[src/rtl/uart_tx_dev.sv]
// uart_tx_dev: memory-mapped UART transmitter with a small TX FIFO, a
// programmable bit divisor and a sticky end-of-transmission interrupt.
module uart_tx_dev #(
    parameter int          FIFO_DEPTH = 4,
    parameter logic [15:0] DIV_RESET  = 16'd5208
) (
    input  logic        clk,
    input  logic        reset,
    input  logic [1:0]  Addr,
    input  logic        WE,
    input  logic [31:0] DIn,
    output logic [31:0] DOut,
    output logic        IntReq,
    output logic        TxD
);
    localparam int PTR_W = (FIFO_DEPTH > 1) ? $clog2(FIFO_DEPTH) : 1;
    localparam int CNT_W = PTR_W + 1;
    localparam logic [CNT_W-1:0] DEPTH_C = CNT_W'(FIFO_DEPTH);

    typedef enum logic [1:0] {IDLE, START, DATA, STOP} state_t;

    logic [1:0]       r_rstSync;
    state_t           r_state;
    logic             r_txd;
    logic [7:0]       r_shift;
    logic [2:0]       r_bitCnt;
    logic [15:0]      r_timer;
    logic [15:0]      r_divLatch;
    logic [15:0]      r_div;
    logic             r_ie;
    logic             r_ipend;
    logic             r_ovf;
    logic             r_intReq;
    logic [7:0]       r_mem [FIFO_DEPTH];
    logic [PTR_W-1:0] r_wrPtr;
    logic [PTR_W-1:0] r_rdPtr;
    logic [CNT_W-1:0] r_count;

    logic        w_active;
    logic        w_wrData;
    logic        w_wrStatus;
    logic        w_wrCtrl;
    logic        w_wrDiv;
    logic        w_full;
    logic        w_empty;
    logic        w_busy;
    logic        w_push;
    logic        w_drop;
    logic        w_timerDone;
    logic [15:0] w_divEff;
    logic        w_unusedDin;

    state_t      w_nextState;
    logic        w_txdNext;
    logic [7:0]  w_shiftNext;
    logic [2:0]  w_bitCntNext;
    logic [15:0] w_timerNext;
    logic [15:0] w_divLatchNext;
    logic        w_pop;
    logic        w_setIpend;
    logic        w_frameStart;

    // Reset asserts asynchronously but its release is delayed two edges, so
    // nothing acts on an edge that coincides with a ragged release.
    always_ff @(posedge clk or negedge reset) begin
        if (!reset) r_rstSync <= 2'b00;
        else        r_rstSync <= {r_rstSync[0], 1'b1};
    end

    assign w_active    = r_rstSync[1];
    assign w_wrData    = w_active && WE && (Addr == 2'd0);
    assign w_wrStatus  = w_active && WE && (Addr == 2'd1);
    assign w_wrCtrl    = w_active && WE && (Addr == 2'd2);
    assign w_wrDiv     = w_active && WE && (Addr == 2'd3);
    assign w_full      = (r_count == DEPTH_C);
    assign w_empty     = (r_count == '0);
    assign w_busy      = (r_state != IDLE);
    assign w_push      = w_wrData && (!w_full || w_pop);
    assign w_drop      = w_wrData && w_full && !w_pop;
    assign w_timerDone = (r_timer == 16'd0);
    assign w_divEff    = (r_div == 16'd0) ? 16'd1 : r_div;
    assign w_unusedDin = ^DIn[31:16];

    // Next-state logic: every state holds for the latched divisor, and a frame
    // start (from IDLE or straight out of STOP) pops the FIFO head.
    always_comb begin
        w_nextState    = r_state;
        w_txdNext      = r_txd;
        w_shiftNext    = r_shift;
        w_bitCntNext   = r_bitCnt;
        w_timerNext    = r_timer;
        w_divLatchNext = r_divLatch;
        w_pop          = 1'b0;
        w_setIpend     = 1'b0;
        w_frameStart   = 1'b0;
        case (r_state)
            IDLE: begin
                w_txdNext = 1'b1;
                if (w_active && !w_empty) w_frameStart = 1'b1;
            end
            START: begin
                if (w_timerDone) begin
                    w_nextState = DATA;
                    w_txdNext   = r_shift[0];
                    w_timerNext = r_divLatch - 16'd1;
                end else begin
                    w_timerNext = r_timer - 16'd1;
                end
            end
            DATA: begin
                if (w_timerDone) begin
                    w_timerNext = r_divLatch - 16'd1;
                    if (r_bitCnt == 3'd7) begin
                        w_nextState = STOP;
                        w_txdNext   = 1'b1;
                    end else begin
                        w_shiftNext  = {1'b0, r_shift[7:1]};
                        w_txdNext    = r_shift[1];
                        w_bitCntNext = r_bitCnt + 3'd1;
                    end
                end else begin
                    w_timerNext = r_timer - 16'd1;
                end
            end
            STOP: begin
                if (w_timerDone) begin
                    if (!w_empty) begin
                        w_frameStart = 1'b1;
                    end else begin
                        w_nextState = IDLE;
                        w_setIpend  = 1'b1;
                        w_txdNext   = 1'b1;
                    end
                end else begin
                    w_timerNext = r_timer - 16'd1;
                end
            end
            default: begin
                w_nextState = IDLE;
                w_txdNext   = 1'b1;
            end
        endcase
        if (w_frameStart) begin
            w_pop          = 1'b1;
            w_nextState    = START;
            w_txdNext      = 1'b0;
            w_shiftNext    = r_mem[r_rdPtr];
            w_bitCntNext   = 3'd0;
            w_divLatchNext = w_divEff;
            w_timerNext    = w_divEff - 16'd1;
        end
    end

    // Transmitter state, shifter, bit timer and the registered serial line.
    always_ff @(posedge clk or negedge reset) begin
        if (!reset) begin
            r_state    <= IDLE;
            r_txd      <= 1'b1;
            r_shift    <= 8'd0;
            r_bitCnt   <= 3'd0;
            r_timer    <= 16'd0;
            r_divLatch <= 16'd0;
        end else begin
            r_state    <= w_nextState;
            r_txd      <= w_txdNext;
            r_shift    <= w_shiftNext;
            r_bitCnt   <= w_bitCntNext;
            r_timer    <= w_timerNext;
            r_divLatch <= w_divLatchNext;
        end
    end

    // FIFO pointers and occupancy; a push and a pop in the same cycle cancel.
    always_ff @(posedge clk or negedge reset) begin
        if (!reset) begin
            r_wrPtr <= '0;
            r_rdPtr <= '0;
            r_count <= '0;
        end else begin
            if (w_push) r_wrPtr <= r_wrPtr + PTR_W'(1);
            if (w_pop)  r_rdPtr <= r_rdPtr + PTR_W'(1);
            if (w_push && !w_pop)      r_count <= r_count + CNT_W'(1);
            else if (!w_push && w_pop) r_count <= r_count - CNT_W'(1);
        end
    end

    // FIFO storage needs no reset; the pointers decide what is valid.
    always_ff @(posedge clk) begin
        if (w_push) r_mem[r_wrPtr] <= DIn[7:0];
    end

    // CPU-visible registers; hardware set of a sticky flag wins over a clear.
    always_ff @(posedge clk or negedge reset) begin
        if (!reset) begin
            r_div    <= DIV_RESET;
            r_ie     <= 1'b0;
            r_ipend  <= 1'b0;
            r_ovf    <= 1'b0;
            r_intReq <= 1'b0;
        end else begin
            if (w_wrCtrl) r_ie  <= DIn[0];
            if (w_wrDiv)  r_div <= DIn[15:0];
            if (w_setIpend)                 r_ipend <= 1'b1;
            else if (w_wrStatus && DIn[3])  r_ipend <= 1'b0;
            if (w_drop)                     r_ovf <= 1'b1;
            else if (w_wrStatus && DIn[4])  r_ovf <= 1'b0;
            r_intReq <= r_ipend & r_ie;
        end
    end

    // Combinational read mux.
    always_comb begin
        DOut = 32'd0;
        case (Addr)
            2'd1:    DOut = {27'd0, r_ovf, r_ipend, w_busy, w_empty, w_full};
            2'd2:    DOut = {31'd0, r_ie};
            2'd3:    DOut = {16'd0, r_div};
            default: DOut = 32'd0;
        endcase
    end

    assign TxD    = r_txd;
    assign IntReq = r_intReq;

endmodule

[config.mk]
export PLATFORM = ihp-sg13g2
export DESIGN_NAME = uart_tx_dev
export DESIGN_NICKNAME = d
export VERILOG_FILES = /design/src/rtl/uart_tx_dev.sv
export SDC_FILE = /design/constraint.sdc
export NUM_CORES = 1
export LEC_CHECK = 0
export BUFFER_PORTS_ARGS = -buffer_cell sg13g2_buf_2
export CAP_MARGIN = 40
export CORE_AREA = 20 20 156 159
export CTS_BUF_LIST = sg13g2_buf_8
export DETAILED_ROUTE_END_ITERATION = 8
export DIE_AREA = 0 0 176 179
export GPL_ROUTABILITY_DRIVEN = 1
export GPL_TIMING_DRIVEN = 0
export PLACE_DENSITY = 0.89
export REMOVE_ABC_BUFFERS = 1
export SYNTH_ARGS = -nofsm -noshare
export SYNTH_HDL_FRONTEND = slang
export SYNTH_SLANG_ARGS = --single-unit
[constraint.sdc]
create_clock -name clk -period 1.97 [get_ports clk]
set_clock_uncertainty 0.2 [all_clocks]
set_input_delay 0.0985 -clock clk [delete_from_list [all_inputs] [get_ports clk]]
set_output_delay 0.0985 -clock clk [all_outputs]
set_load 0.01 [all_outputs]
==> out/results.tsv <==
stage	metric	value	unit
status	status	complete, but fails checks	
status	violations	fanout limit	
layout	finish.instance_area	0.0121	mm^2
clocking	tritoncts	done	
clocking	numCtsBuffers	17	
drt	num_vias	5005	
timing	drv_fanout	1	
layout	mostFrequentLayoutCells	107 x dfrbpq_1, 72 x mux2_1, 52 x o21ai_1	
timing	final-setup-viol-count	0	
setup_path	cp_slowest_cell	dfrbpq_1	
drt	first_pass_iters	4	
logic_synthesis	synth_warnings	1	
drt	initialDrtViolationCount	438	
drt	post-route-drc-count	0	
floorplanning	io_pins	71	
drt	routed_wl	22000	um
logic_synthesis	yosys.area.top_type	dfrbpq_1	
grt	use_metal2	23.8	%
clocking	h-tree-depth	4	
pwr	power.density	615	mW/mm^2
clocking	clkTransAtPathRegs	0.03	ns
timing	drv_slew	0	
worst_hold_path	min_from	r_rstSync[0]	
grt	grt_pass1_vias	4831	
setup_path	cpMostUsedCell	buf_2	
clocking	clock_latency	0.23	ns
floorplanning	die_w	176	um
layout	layout_commonest_cell	dfrbpq_1	
setup_path	arrival	1.83	ns
floorplanning	initial_core_util	58.3	%
setup_path	critPathMaxStageDelay	0.27	ns
drt	ant_nets	0	
drt	wl_metal4	1690	um
layout	syn_to_final_growth	12.2	%
timing	tightest_slew	0.405	ns
pwr	p_sw	0.00184	W
timing	period_share	97.7	%
timing	hold_violations	0	
floorplanning	taps	0	
logic_synthesis	yosys.cell_types.count	34	
grt	grt_use_total	9.27	%
timing	tns	0	ns
timing	max-slew-margin-rel	83.9	%
timing	fmax	519	MHz
drt	metal2_length	10700	um
logic_synthesis	avgSynthCellArea	17.9	um^2
layout	n_antenna_cell	0	
drt	route.metal3.wl	9480	um
grt	grt_overflow	0	
layout	drive_gt1_share	11.5	%
setup_path	worst_setup_path_start_kind	flip-flop	
drt	post_drt_via_cell_ratio	7.01	
pwr	p_sw_share	24.8	%
setup_path	crit_family	simple AND/OR/NAND/NOR gates	
clocking	cts_root_buf	buf_8	
grt	use_metal4	0.545	%
setup_path	critPathMaxFanout	8	
pwr	clkPwrFrac	15.6	%
place	place_area	0.0112	mm^2
grt	grt_first_pass_wirelength	33200	um
logic_synthesis	synth-seq-cells	107	
grt	antenna_found_initial	0	
grt	grt_max_degree	17	
pwr	ir_drop	0.00723	V
logic_synthesis	synth_top_area_share	48.6	%
timing	fin_crit	1.93	ns
place	place.gp.congestion	0.531	
pwr	p_leak	488	nW
pwr	intPower	0.00560	W
floorplanning	dieArea	0.0315	mm^2
logic_synthesis	ys_top_cells_by_area	dfrbpq_1 49%, mux2_1 12%, o21ai_1 4.4%, buf_1 3.5%, mux4_1 2.8%	
layout	fin_util	65.4	%
place	io_buffer_count	38	
setup_path	crit_chain	nor2_2, nand3_1, buf_1, nand2_2, buf_2, buf_2, buf_2, nand3b_1, nand3_1	
setup_path	critPathLaunch	r_state[1]	
logic_synthesis	seq_area_frac_synth	48.6	%
clocking	cts_buffer_depth	2	
flow_run	drv_cap	0	
worst_hold_path	holdCritPathClass	flip-flop to flip-flop	
timing	setup_slack	0.0448	ns
setup_path	path_buf_inv	4	
setup_path	reg2reg_from	r_state[1]	
setup_path	endpoint_kind	flip-flop	
logic_synthesis	synth_cells	603	
layout	num-nets-final	748	
drt	wl_per_cell	30.8	um
grt	busiest_layer	Metal2	
place	dp.final_hpwl	16000	um
setup_path	critPathKind	flip-flop to flip-flop	
grt	use_metal3	14.0	%
floorplanning	core_area	0.0185	mm^2
floorplanning	fp.dieH	179	um
logic_synthesis	synthesis.area	0.0108	mm^2
pwr	pwr-share-seq	60.5	%
pwr	p_comb_share	23.9	%
setup_path	cp_data_required_time	1.87	ns
clocking	clock-sinks	107	
floorplanning	core.rowCount	36	
place	dp_slack	-0.623	ns
metrics by stage:
stage,instances,hold slack [ns],total power [W]
6_report,714,0.00143,0.00744
5_1_grt,714,0.0119,0.00773
4_1_cts,711,0.00213,0.00736
3_5_place_dp,662,-0.00728,0.00616
2_1_floorplan,581,-0.0201,0.00563
3_3_place_gp,619,-0.0144,0.00601
sequential cells by signal, indices dropped and copies added (netlist names):
register / cells
r_count: 3
r_ie: 1
r_wrPtr: 2
r_timer: 16
r_state: 2
r_ovf: 1
r_mem: 32
TxD: 1
r_shift: 8
r_rstSync: 2
r_divLatch: 16
r_rdPtr: 2
IntReq: 1
r_bitCnt: 3
r_ipend: 1
r_div: 16
kinds of logic (layout without fill, tap and decap cells):
| group | after synthesis | count (layout) | share of synthesized area, % |
|---|---|---|---|
| compound gates | 100 | 100 | 9.07 |
| xor+xnor | 24 | 24 | 3.23 |
| mux | 80 | 80 | 14.9 |
| other cells | 2 | 49 | 0.135 |
| buf+inv | 88 | 152 | 6.50 |
| flops | 107 | 107 | 48.6 |
| simple gates | 202 | 202 | 17.5 |
final cells by class:
cell class | instances | area [um^2]
clock buffers | 17 | 401
fillers | 808 | 6390
clock inverters | 5 | 27.2
tie cells | 49 | 356
inverters | 19 | 103
repair buffers | 111 | 1110
multi-input cells | 406 | 4860
flip-flops and latches | 107 | 5240
final timing paths:
check,end,slack [ns],depth (start not counted)
max in group asynchronous,r_rstSync[0],0.98,4
min in group asynchronous,r_shift[7],0.01,2
max reg2reg,r_timer[15],0.04,9
min,r_rstSync[1],0.001,0
max,r_timer[15],0.04,9
min reg2reg,r_rstSync[1],0.001,0
power groups by stage:
stage,Combinational (W),Clock (W),Sequential (W)
5_1_grt,0.00192,0.00125,0.00456
3_5_place_dp,0.00166,0,0.00450
6_report,0.00178,0.00116,0.00450
4_1_cts,0.00171,0.00117,0.00448
3_3_place_gp,0.00150,0,0.00452
2_1_floorplan,0.00124,0,0.00439
per-layer routing:
metal / part of all wire [%] / vias to the layer above
Metal1: - / 2365
Metal2: 49 / 2316
Metal3: 43 / 306
Metal4: 7.7 / 18
Metal5: 0.52 / -
cell usage after synthesis, drive strengths merged:
| master | count |
|---|---|
| nand4 | 9 |
| nor4 | 11 |
| nor2b | 9 |
| mux2 | 72 |
| and2 | 17 |
| nor3 | 22 |
| and3 | 3 |
| dfrbpq | 107 |
| or2 | 5 |
| xor2 | 9 |
| or3 | 7 |
| tiehi | 1 |
| nor2 | 37 |
| o21ai | 52 |
| or4 | 4 |
| a21o | 9 |
| nand3b | 9 |
| and4 | 3 |
| nand3 | 27 |
| mux4 | 8 |
| xnor2 | 15 |
| a221oi | 5 |
| buf | 69 |
| a21oi | 28 |
| tielo | 1 |
| a22oi | 6 |
| nand2b | 6 |
| nand2 | 33 |
| inv | 19 |
timing repair:
action / 4_1_cts / 5_1_grt
pin swaps: 7 / 5
resized for setup: 9 / 10
hold buffers: 17 / 0
endpoints found under the hold margin: 51 / 0
cloned: 0 / 0
setup endpoints to repair: 72 / 56
setup buffers: 10 / 4
No activity file was read; power rests on OpenSTA's default activity.
